[config.mk]
export PLATFORM = ihp-sg13g2
export DESIGN_NAME = pwm_duty_ctrl
export DESIGN_NICKNAME = d
export VERILOG_FILES = /design/src/rtl/pwm_duty_ctrl.sv
export SDC_FILE = /design/constraint.sdc
export NUM_CORES = 1
export LEC_CHECK = 0
export ABC_CLOCK_PERIOD_IN_PS = 800
export BUFFER_PORTS_ARGS = -buffer_cell sg13g2_buf_2
export CAP_MARGIN = 10
export CORE_AREA = 25 25 88 91
export CTS_BUF_LIST = sg13g2_buf_8
export DETAILED_ROUTE_END_ITERATION = 8
export DIE_AREA = 0 0 113 116
export GPL_ROUTABILITY_DRIVEN = 0
export PLACE_DENSITY = 0.55
export RECOVER_POWER = 50
export SETUP_SLACK_MARGIN = 0.4
export SYNTH_ARGS = -nofsm -noshare
export SYNTH_HDL_FRONTEND = slang
export SYNTH_SLANG_ARGS = --single-unit
[constraint.sdc]
create_clock -name clk -period 0.8 [get_ports clk]
set_input_delay 0.08 -clock clk [delete_from_list [all_inputs] [get_ports clk]]
set_output_delay 0.08 -clock clk [all_outputs]
set_load 0.005 [all_outputs]
[src/rtl/pwm_duty_ctrl.sv]
// Duty-cycle controller for the shared PWM: round-robin arbitration of two duty requesters,
// with duty_o updated only on PWM period boundaries. Define PWM_CTRL_SLEW_EN for STEP-limited ramps.
module pwm_duty_ctrl #(
    parameter int DUTY_W = 4,
    parameter int STEP   = 1
) (
    input  logic              clk,
    input  logic              rst,
    input  logic              en_i,
    input  logic              period_end_i,
    input  logic              req0_i,
    input  logic [DUTY_W-1:0] duty0_i,
    input  logic              req1_i,
    input  logic [DUTY_W-1:0] duty1_i,
    output logic              ack0_o,
    output logic              ack1_o,
    output logic [DUTY_W-1:0] duty_o,
    output logic [DUTY_W-1:0] target_o,
    output logic              busy_o
);
    typedef enum logic [1:0] {
        IDLE      = 2'd0,
        RAMP_UP   = 2'd1,
        RAMP_DOWN = 2'd2
    } state_t;

`ifdef PWM_CTRL_SLEW_EN
    localparam int STEP_LIM = STEP;
`else
    // Any limit at or above the full duty range makes duty_o jump straight to the target.
    localparam int STEP_LIM = (STEP > (2**DUTY_W - 1)) ? 2**DUTY_W : 2**DUTY_W - 1;
`endif
    localparam logic [DUTY_W:0]   STEP_LIM_W = (DUTY_W+1)'(STEP_LIM);
    localparam logic [DUTY_W-1:0] STEP_LIM_N = DUTY_W'(STEP_LIM);

    state_t            state_reg;
    logic              rr_ptr_reg, rr_ptr_next;
    logic              ack0_reg, ack1_reg;
    logic [DUTY_W-1:0] duty_reg, duty_next;
    logic [DUTY_W-1:0] target_reg, target_next;
    logic [DUTY_W-1:0] tgt_eff;
    logic [DUTY_W:0]   diff;
    logic [DUTY_W-1:0] step_amt;
    logic [1:0]        req_vec;
    logic [1:0]        grant;

    assign req_vec = {req1_i, req0_i};

    // A lone request always wins; on contention the requester at rr_ptr wins.
    generate
        for (genvar gi = 0; gi < 2; gi++) begin : g_grant
            assign grant[gi] = req_vec[gi] & (~req_vec[1-gi] | (rr_ptr_reg == 1'(gi)));
        end
    endgenerate

    always_comb begin
        tgt_eff = en_i ? target_reg : '0;

        if (tgt_eff >= duty_reg) begin
            diff = {1'b0, tgt_eff} - {1'b0, duty_reg};
        end else begin
            diff = {1'b0, duty_reg} - {1'b0, tgt_eff};
        end
        step_amt = (diff > STEP_LIM_W) ? STEP_LIM_N : diff[DUTY_W-1:0];

        duty_next = duty_reg;
        if (period_end_i) begin
            if (tgt_eff > duty_reg) begin
                duty_next = duty_reg + step_amt;
            end else begin
                duty_next = duty_reg - step_amt;
            end
        end

        target_next = target_reg;
        rr_ptr_next = rr_ptr_reg;
        if (grant[0]) begin
            target_next = duty0_i;
            rr_ptr_next = 1'b1;
        end else if (grant[1]) begin
            target_next = duty1_i;
            rr_ptr_next = 1'b0;
        end
    end

    always_ff @(posedge clk) begin
        if (rst) begin
            state_reg  <= IDLE;
            rr_ptr_reg <= 1'b0;
            ack0_reg   <= 1'b0;
            ack1_reg   <= 1'b0;
            duty_reg   <= '0;
            target_reg <= '0;
        end else begin
            rr_ptr_reg <= rr_ptr_next;
            ack0_reg   <= grant[0];
            ack1_reg   <= grant[1];
            duty_reg   <= duty_next;
            target_reg <= target_next;
            // State tracks the pre-edge relation between duty_o and the effective target.
            if (duty_reg < tgt_eff) begin
                state_reg <= RAMP_UP;
            end else if (duty_reg > tgt_eff) begin
                state_reg <= RAMP_DOWN;
            end else begin
                state_reg <= IDLE;
            end
        end
    end

    assign ack0_o   = ack0_reg;
    assign ack1_o   = ack1_reg;
    assign duty_o   = duty_reg;
    assign target_o = target_reg;
    assign busy_o   = (state_reg != IDLE);

endmodule

# After elaboration in Yosys (flattened, before gate mapping)
# Cells that the tools add are included.
# word_totals
rom_bits	0
regBits	13
mem_bits_rw	0
latch_bits	0
n_memories	0
in_bits	14
out_inout_bits	11
# classes
n_addsub	4
mux	10
eq_ne	0
reduce_logical	3
n_div	0
mul	0
n_lt_le_gt_ge	5
shifts	0
bitwise	7
# op_table
cell	n
$mux 4	5
$sub 4x4->5	2
$gt 4x4->1	2
$gt 5x4->1 const B	1
$mux 5	1
$add 4x4->4	1
$ge 4x4->1	1
$lt 4x4->1	1
$reduce_bool 2->1	2
$sub 4x4->4	1
$mux 1	3
$not 1->1	3
$and 1x1->1	2
$mux 2	1
$or 1x1->1	2
$reduce_or 2->1	1

# Depth between registers and ports, before layout
# Gate-level depths: netlist (run 1).
# depth
word_depth	7
mapped_depth	5

# Worst setup path before layout (run 1)
# OpenSTA, ideal clock, no wires.
# synth_path
kind	register -> register
start	register duty_reg[1], in the netlist duty_o[1]
end	register state_reg[1]
period_less_slack_ps	676
setup_slack_ps	124
setup_time_ps	118
stages_incl_launch_ff	5
arrival_time_ps	558
t_required_ps	682
path_cell_list	dfrbpq_1 > nand2b_1 > a21oi_1 > o21ai_1 > and3_1
# synth_via
elab_chain_len	2
elab_cells_between_ends	4
classes_between	order compare (2); mux (1); reduce/logical (1)
# synth_rtl
item	line	rtl
start, declared	39	logic [DUTY_W-1:0] duty_reg, duty_next;
start signal, assigned	98	duty_reg <= duty_next;
$gt 4x4->1 / $lt 4x4->1 (equally long branches)	103, 101	
$mux 2 / $reduce_or 2->1 (equally long branches)	-	
end signal, assigned	102	state_reg <= RAMP_UP;
end signal, assigned	104	state_reg <= RAMP_DOWN;
end signal, assigned	106	state_reg <= IDLE;
end, declared	36	state_t state_reg;
# Parallel ways exist; a longest one is shown, timed or not.
# A chain may end at the register's enable or synchronous reset.

# Worst setup path in the final report (run 1)
# Same ends and word-level chain as after synthesis.

==> out/summary.txt, run 1 <==
Buf/Inv on CP: 0
Crit. End Element: flip-flop
Vias post-DR: 704
Status: finished clean
Hpwl dp: 2150 um
# setup viols final: 0
Worst Path Required: 0.81 ns
Worst path slowest cell: dfrbpq_1
Wire length on Metal4: 110 um
Pin count of the biggest net entering global routing: 9
Die ar.: 13100 sq um
HP Start: rst
TNS Setup: 0 ns
Peak supply drop: 7.06 mV
Register bit count reported by yosys: 13
Max FO, Critical Path: 4
Detailed router's first-iteration violation count: 47
Routed Metal2 length: 1520 um
Clk buf depth: 2
Slew at the pin closest to its max-slew limit: 0.227 ns
Hold WC Path Type: input pin to flip-flop
GRT Residual Overflow: 0
Total core area: 4010 sq um
Tap cells: 0
Total wire length: 2840 um
Post-route ant nets: 0
Critical path startpoint category: flip-flop
CTS tree: built
H-tree Lvls: 1
Mapped Avg Cell Area: 15.9 sq um
Post-CTS Hold Buffers: 0
Gate Count Post-Synth: 79
Max stage delay on crit path: 0.20 ns
Synth cell types: 18
Top Family by Delay on Critical Path: simple AND/OR/NAND/NOR gates
First-pass DRT Iterations: 4
RSZ-0062 raised after global routing: yes
I/O pins: 25
Final Instance Area: 1870 sq um
Synth area leaders: dfrbpq_1 (51%), nor3_1 (9.4%), a21oi_1 (7.2%), and3_1 (7.1%), nand2b_1 (5.1%)
Clk_skew: 0.00113 ns
Starting Density: 31.3%
Syn Std Cell Area: 1250 sq um
Clock root cell: buf_8
Worst-Skew Late Latency: 0.13 ns
Synthesis-to-layout area growth: 48.8%
Post-DP Area: 1650 sq um
Worst rel slew slack: 91.0%
Crit Path Class: flip-flop to flip-flop
Reg2Reg Depth: 4
Die X: 113 um
Area of the multi-input gates: 626 sq um
Post-synth top flop: dfrbpq_1
Drt wl/cell: 20.9 um
Commonest cells after routing, fill and taps aside: buf_2 (24), buf_1 (18), tiehi (13)
Yosys top cell by area: dfrbpq_1
Total GRT Usage: 3.14%
Port bufs: 24
Power Density: 844 nW/um^2
Endpoints failing hold: 0
Crit path DAT: 0.73 ns
YS warnings: 1
Min Clock Period, post-route: 0.717 ns
Crit share post-route: 89.6%
Max_cap viols: 0
Num CTS Buffers: 3
Leak pwr: 142 nW
Sequential share of the synthesized area: 50.8%
Clk sinks: 13
Vias/cell: 5.18
Share of layout cells above drive strength 1: 35.3%
Max-fanout violation count: 0
# DRC: 0
Nets@finish: 151
Hold endpoint: rr_ptr_reg
Register-to-Register Setup Slack: 0.08 ns
Yosys top cell area share: 50.8%
Capturing point of the worst reg2reg path: state_reg[1]
N_diodes: 0
Reg2Reg Launch Point: duty_o[1]
Number of placement rows: 17
Chip height: 116 um
Min-Delay Path Depth: 2
Commonest non-fill, non-tap cell in the layout: buf_2
Final slew viol count: 0
Max Freq: 1.40 GHz
Initial antenna violation count: 0
CP Cell Sequence: nand2b_1, a21oi_2, o21ai_1, and3_1
Worst-path clk slew: 0.03 ns
Metal3 WL: 1210 um
Global-route wire length before repair: 4460 um
Register Area: 640 sq um
Vias in the first global route: 713
Fillers: 261
==> timing repair <==
item,in CTS,in global routing
pin swaps,10,4
setup endpoints to repair,24,24
setup buffers,8,4
gates cloned,0,0
resized for setup,11,6
==> cells by family after synthesis <==
family                 share of synthesized area [%]
other                                          0.579
flip-flops                                      50.8
AND/OR/NAND/NOR                                 31.3
buffers and inverters                           6.22
AO/OA/AOI/OAI                                   11.1
==> worst reg2reg max path, delay by kind of cell, from the launching register on <==
kind	cells	stage delay, ns
DFF	1	0.20
and+or+nand+nor	2	0.23
AOI/OAI and AO/OA	2	0.17
==> worst max path at each step <==
stage / cells past startpoint / to / from
finish: 4 / state_reg[1] / duty_o[1]
global route: 4 / state_reg[1] / duty_o[2]
detailed placement: 4 / target_o[1] / req0_i
global placement: 5 / target_o[1] / rr_ptr_reg
CTS: 5 / target_o[3] / rr_ptr_reg
floorplan: 4 / target_o[0] / rr_ptr_reg
==> cells in the mapped netlist (2+ instances only) <==
master	number
a21oi_1	10
a22oi_1	2
o21ai_1	3
nand2_1	3
inv_1	6
dfrbpq_1	13
nand2_2	2
or2_1	2
nor3_1	13
nand2b_1	7
and3_1	7
nor2_1	2
nand3_1	4
==> layer usage <==
| layer | vias up | track usage [%] | part of all wire, % |
|---|---|---|---|
| Metal3 | 20 | 4.98 | 43 |
| Metal4 | 0 | 0 | 3.9 |
| Metal2 | 300 | 7.84 | 54 |
| Metal5 | - | 0 | 0 |
| Metal1 | 384 | - | - |
==> final cells by class <==
cell class	count	share of cell area, %
Tie cell	13	5.06
Clock inverter	1	0.292
Multi-Input combinational cell	56	33.6
Sequential cell	13	34.3
Clock buffer	3	3.79
Inverter	6	1.75
Timing Repair Buffer	44	21.2
==> through the flow <==
| step | hold WS [ns] | power [mW] | utilization, % | setup slack [ns] | std cells |
|---|---|---|---|---|---|
| 6_report | 0.144 | 1.57 | 46.5 | 0.0834 | 136 |
| 2_1_floorplan | 0.179 | 1.05 | - | 0.162 | 91 |
| 5_1_grt | 0.157 | 1.64 | 46.5 | 0.0623 | 136 |
| 4_1_cts | 0.136 | 1.58 | 45.7 | 0.106 | 132 |
| 3_5_place_dp | 0.267 | 1.12 | 41.2 | 0.0948 | 120 |
| 3_3_place_gp | 0.270 | 1.12 | 41.2 | 0.103 | 120 |
==> report_power, final <==
part	total, mW	switching, mW	internal, mW
logic	0.199	0.0978	0.101
clock network	0.432	0.152	0.280
registers	0.943	0.0162	0.926
Note: power is estimated with default switching activity, not from simulation.
==> run 2, diff against run 1 <==
==> constraint.sdc (replaced) <==
create_clock -name clk -period 0.8 [get_ports clk]
set_input_delay 0.08 -clock clk [delete_from_list [all_inputs] [get_ports clk]]
set_output_delay 0.08 -clock clk [all_outputs]
set_load 0.05 [all_outputs]
==> out/summary.txt, run 2 (synthesis results as in run 1) <==
Share of layout cells above drive strength 1: 39.0% (was 35.3%)
Power Density: 781 nW/um^2 (was 844 nW/um^2)
Post-route ant nets: 0 (unchanged)
Total core area: 4010 sq um (unchanged)
Total wire length: 3000 um (was 2840 um)
Crit Path Class: flip-flop to flip-flop (unchanged)
First-pass DRT Iterations: 4 (unchanged)
Max-fanout violation count: 0 (unchanged)
# setup viols final: 0 (unchanged)
Vias in the first global route: 678 (was 713)
Clk buf depth: 2 (unchanged)
Total GRT Usage: 3.25% (was 3.14%)
N_diodes: 0 (unchanged)
Fin util: 54.4% (was 46.5%)
Worst rel slew slack: 89.3% (was 91.0%)
# DRC: 0 (unchanged)
TNS Setup: 0 ns (unchanged)
Final slew viol count: 0 (unchanged)
Worst hold slack: 0.126 ns (was 0.144 ns)
Worst-Skew Late Latency: 0.13 ns (about the same)
Leak pwr: 132 nW (was 142 nW)
Max Freq: 1.38 GHz (was 1.40 GHz)
RSZ-0062 raised after global routing: yes (unchanged)
Tap cells: 0 (unchanged)
Clock root cell: buf_8 (unchanged)
Vias post-DR: 691 (was 704)
GRT Residual Overflow: 0 (unchanged)
Worst-path clk slew: 0.03 ns (about the same)
Crit path DAT: 0.72 ns (was 0.73 ns)
Port bufs: 24 (unchanged)
Starting Density: 31.3% (unchanged)
Clk sinks: 13 (unchanged)
Status: finished clean (unchanged)
Max stage delay on crit path: 0.19 ns (was 0.20 ns)
Min Clock Period, post-route: 0.724 ns (was 0.717 ns)
Max_cap viols: 0 (unchanged)
CTS tree: built (unchanged)
CP Cell Sequence: nand2_2, buf_8, a21oi_2, nor3_2, nor3_1 (was nand2b_1, a21oi_2, o21ai_1, and3_1)
Vias/cell: 4.90 (was 5.18)
Worst Path Required: 0.80 ns (was 0.81 ns)
Crit. End Element: flip-flop (unchanged)
Global-route wire length before repair: 4630 um (was 4460 um)
Nets@finish: 156 (was 151)
Initial antenna violation count: 0 (unchanged)
Chip height: 116 um (unchanged)
I/O pins: 25 (unchanged)
Worst path slowest cell: dfrbpq_1 (unchanged)
Hold WC Path Type: input pin to flip-flop (unchanged)
Slew at the pin closest to its max-slew limit: 0.269 ns (was 0.227 ns)
Die X: 113 um (unchanged)
Die ar.: 13100 sq um (unchanged)
Number of placement rows: 17 (unchanged)
Endpoints failing hold: 0 (unchanged)
Commonest cells after routing, fill and taps aside: buf_1 (18), buf_2 (16), tiehi (13), buf_8 (13), dfrbpq_1 (10) (was buf_2 (24), buf_1 (18), tiehi (13))
Crit share post-route: 90.5% (was 89.6%)
Pin count of the biggest net entering global routing: 9 (unchanged)
Post-CTS Hold Buffers: 0 (unchanged)
Fillers: 239 (was 261)
Detailed router's first-iteration violation count: 42 (was 47)
Num CTS Buffers: 3 (unchanged)
Clk_skew: 0.00155 ns (was 0.00113 ns)
Synthesis-to-layout area growth: 74.1% (was 48.8%)
Final Power: 1.70 mW (was 1.57 mW)
Peak supply drop: 9.43 mV (was 7.06 mV)
Max FO, Critical Path: 5 (was 4)
Hpwl dp: 2240 um (was 2150 um)
Critical path startpoint category: flip-flop (unchanged)
H-tree Lvls: 1 (unchanged)
Drt wl/cell: 21.3 um (was 20.9 um)
Commonest non-fill, non-tap cell in the layout: buf_1 (was buf_2)
==> run 2: final timing paths <==
path	startpoint	slack, ns	cells past startpoint	end
worst min register to register	target_o[3]	0.35	2	duty_o[3]
worst min-delay path	rst	0.13	2	duty_o[1]
worst max-delay path	rr_ptr_reg	0.08	5	target_o[1]
worst max register to register	rr_ptr_reg	0.08	5	target_o[1]
==> run 2: worst max-delay path, delay by kind of cell, from the launching register on <==
kind / cells / cell delay, ns
compound gates: 1 / 0.06
simple gates: 3 / 0.23
buf+inv: 1 / 0.11
flops: 1 / 0.19
==> run 2: metal layers <==
layer	global-route usage, %	wire length (um)	vias up
Metal5	0	0	-
Metal4	0	45	0
Metal3	4.93	1270	10
Metal2	8.40	1690	285
Metal1	-	-	396
==> run 2: layout make-up <==
class | count | area, sq um | share of cell area [%]
inverter | 6 | 32.7 | 1.50
timing repair buffer | 49 | 708 | 32.4
multi-input combinational | 56 | 630 | 28.8
clock buffer | 3 | 70.8 | 3.24
clock inverter | 1 | 5.44 | 0.249
tie | 13 | 94.3 | 4.32
sequential | 13 | 642 | 29.4
==> run 2: stage by stage <==
step                      setup slack (ns)  instances  area (sq um)
after floorplan                     0.0662         91          1420
after global placement              0.0880        119          1640
after detailed placement            0.0607        119          1640
after CTS                           0.0802        137          2190
after global routing                0.0321        141          2180
final                               0.0762        141          2180
==> run 2: report_power, final <==
part	internal [mW]	switching (mW)	total (mW)
Sequential	0.926	0.0162	0.942
Combinational	0.165	0.162	0.327
Clock	0.280	0.155	0.435
Total	1.37	0.333	1.70
==> run 2: repair_timing <==
action,CTS,global route
gates cloned,0,0
pin swaps,7,5
setup buffers,14,4
setup endpoints to repair,24,24
gates resized for setup,41,9
==> run 3, diff against run 2 <==
==> constraint.sdc (replaced) <==
create_clock -name clk -period 0.8 [get_ports clk]
set_input_delay 0.16 -clock clk [delete_from_list [all_inputs] [get_ports clk]]
set_output_delay 0.16 -clock clk [all_outputs]
set_load 0.05 [all_outputs]
==> out/summary.txt, run 3 (synthesis results as in run 1) <==
Status: finished clean (unchanged)
Share of layout cells above drive strength 1: 37.4% (was 39.0%)
Clock root cell: buf_8 (unchanged)
Tap cells: 0 (unchanged)
Post-route ant nets: 0 (unchanged)
Critical path startpoint category: flip-flop (unchanged)
Crit path DAT: 0.57 ns (was 0.72 ns)
Hold WC Path Type: input pin to flip-flop (unchanged)
Crit Path Class: flip-flop to output pin (was flip-flop to flip-flop)
Max_cap viols: 0 (unchanged)
Worst rel slew slack: 90.9% (was 89.3%)
Number of placement rows: 17 (unchanged)
Pin count of the biggest net entering global routing: 9 (unchanged)
RSZ-0062 raised after global routing: yes (unchanged)
Num CTS Buffers: 3 (unchanged)
Nets@finish: 154 (was 156)
# setup viols final: 0 (unchanged)
Hpwl dp: 2130 um (was 2240 um)
Vias in the first global route: 686 (was 678)
Worst-Skew Late Latency: 0.13 ns (about the same)
Commonest non-fill, non-tap cell in the layout: buf_2 (was buf_1)
Initial antenna violation count: 0 (unchanged)
N_diodes: 0 (unchanged)
Total GRT Usage: 3.07% (was 3.25%)
Port bufs: 24 (unchanged)
Metal4 Use GR: 0% (unchanged)
Total wire length: 2850 um (was 3000 um)
Total core area: 4010 sq um (unchanged)
Metal3 WL: 1270 um (about the same)
Synthesis-to-layout area growth: 56.7% (was 74.1%)
Leak pwr: 136 nW (was 132 nW)
Max Freq: 1.37 GHz (was 1.38 GHz)
Fin util: 49.0% (was 54.4%)
I/O pins: 25 (unchanged)
Die ar.: 13100 sq um (unchanged)
# DRC: 0 (unchanged)
Worst-path clk slew: 0.03 ns (about the same)
Detailed router's first-iteration violation count: 42 (unchanged)
Drt wl/cell: 20.5 um (was 21.3 um)
Final slew viol count: 0 (unchanged)
H-tree Lvls: 1 (unchanged)
Worst Path Required: 0.64 ns (was 0.80 ns)
Max-fanout violation count: 0 (unchanged)
Routed Metal2 length: 1500 um (was 1690 um)
Peak supply drop: 8.26 mV (was 9.43 mV)
Vias post-DR: 711 (was 691)
Clk_skew: 0.00167 ns (was 0.00155 ns)
Crit. End Element: output pin (was flip-flop)
Vias/cell: 5.12 (was 4.90)
GRT Residual Overflow: 0 (unchanged)
Min Clock Period, post-route: 0.730 ns (was 0.724 ns)
Crit share post-route: 91.3% (was 90.5%)
Grt Metal3 use: 5.24% (was 4.93%)
Most used routing layer: Metal2 (unchanged)
Clk sinks: 13 (unchanged)
Starting Density: 31.3% (unchanged)
Wire length on Metal4: 81 um (was 45 um)
Die X: 113 um (unchanged)
Clk buf depth: 2 (unchanged)
Endpoints failing hold: 0 (unchanged)
Metal2 Use GR: 7.21% (was 8.40%)
Slew at the pin closest to its max-slew limit: 0.228 ns (was 0.269 ns)
Final Power: 1.66 mW (was 1.70 mW)
Max FO, Critical Path: 4 (was 5)
Post-CTS Hold Buffers: 0 (unchanged)
Commonest cells after routing, fill and taps aside: buf_2 (20), buf_1 (18), tiehi (13) (was buf_1 (18), buf_2 (16), tiehi (13), buf_8 (13), dfrbpq_1 (10))
First-pass DRT Iterations: 4 (unchanged)
Chip height: 116 um (unchanged)
Global-route wire length before repair: 4350 um (was 4630 um)
CTS tree: built (unchanged)
Power Density: 843 nW/um^2 (was 781 nW/um^2)
-- run 3: cell count changes in the layout (fill, tap and decap cells not counted), sizes merged --
cell	before	now
dlygate4sd1	1	0
buf	51	50
-- run 3: report_power, final --
group	switching, mW	internal (mW)	total [mW]
Clock	0.151	0.280	0.431
Combinational	0.149	0.129	0.278
Sequential	0.0165	0.931	0.947
Total	0.316	1.34	1.66
-- run 3: stage by stage --
stage	hold WS, ns	instance area, sq um	setup WS (ns)	instances	TNS [ns]
after global placement	0.309	1650	0.00828	120	0
after CTS	0.208	1910	0.102	131	0
after floorplan	0.259	1450	0.0662	91	0
final	0.209	1970	0.0698	139	0
after global routing	0.226	1970	0.0279	139	0
after detailed placement	0.316	1650	-0.00207	120	-0.00207
-- run 3: layer usage --
metal   vias to the layer above  share of wire, %
Metal2                      303                53
Metal1                      393                 -
Metal4                        0               2.8
Metal3                       15                45
Metal5                        -                 0
-- run 3: final cells by class --
type,count,area [sq um]
clock buffers,3,70.8
clock inverters,1,5.44
fillers,269,2040
inverters,6,32.7
multi-input cells,56,597
flip-flops and latches,13,650
tie cells,13,94.3
repair buffers,47,515
-- run 3: final timing paths --
path	start	to	slack [ns]	cells after the start
worst max-delay path	duty_o[1]	duty_o[1]	0.07	3
worst min-delay path	rst	rr_ptr_reg	0.21	2
worst max register to register	duty_o[1]	state_reg[1]	0.09	4
worst min register to register	target_o[3]	duty_o[3]	0.31	2
-- run 3: timing repair --
action,in CTS,in global routing
endpoints found under the setup margin,24,24
setup buffers,7,8
resized for setup,19,12
pin swaps,2,5
endpoints found under the hold margin,0,0
-- run 3: worst max-delay path, cell delays in order, from the launching register on --
cell	delay [ns]
dfrbpq_2	0.20
buf_1	0.08
buf_2	0.08
buf_8	0.08
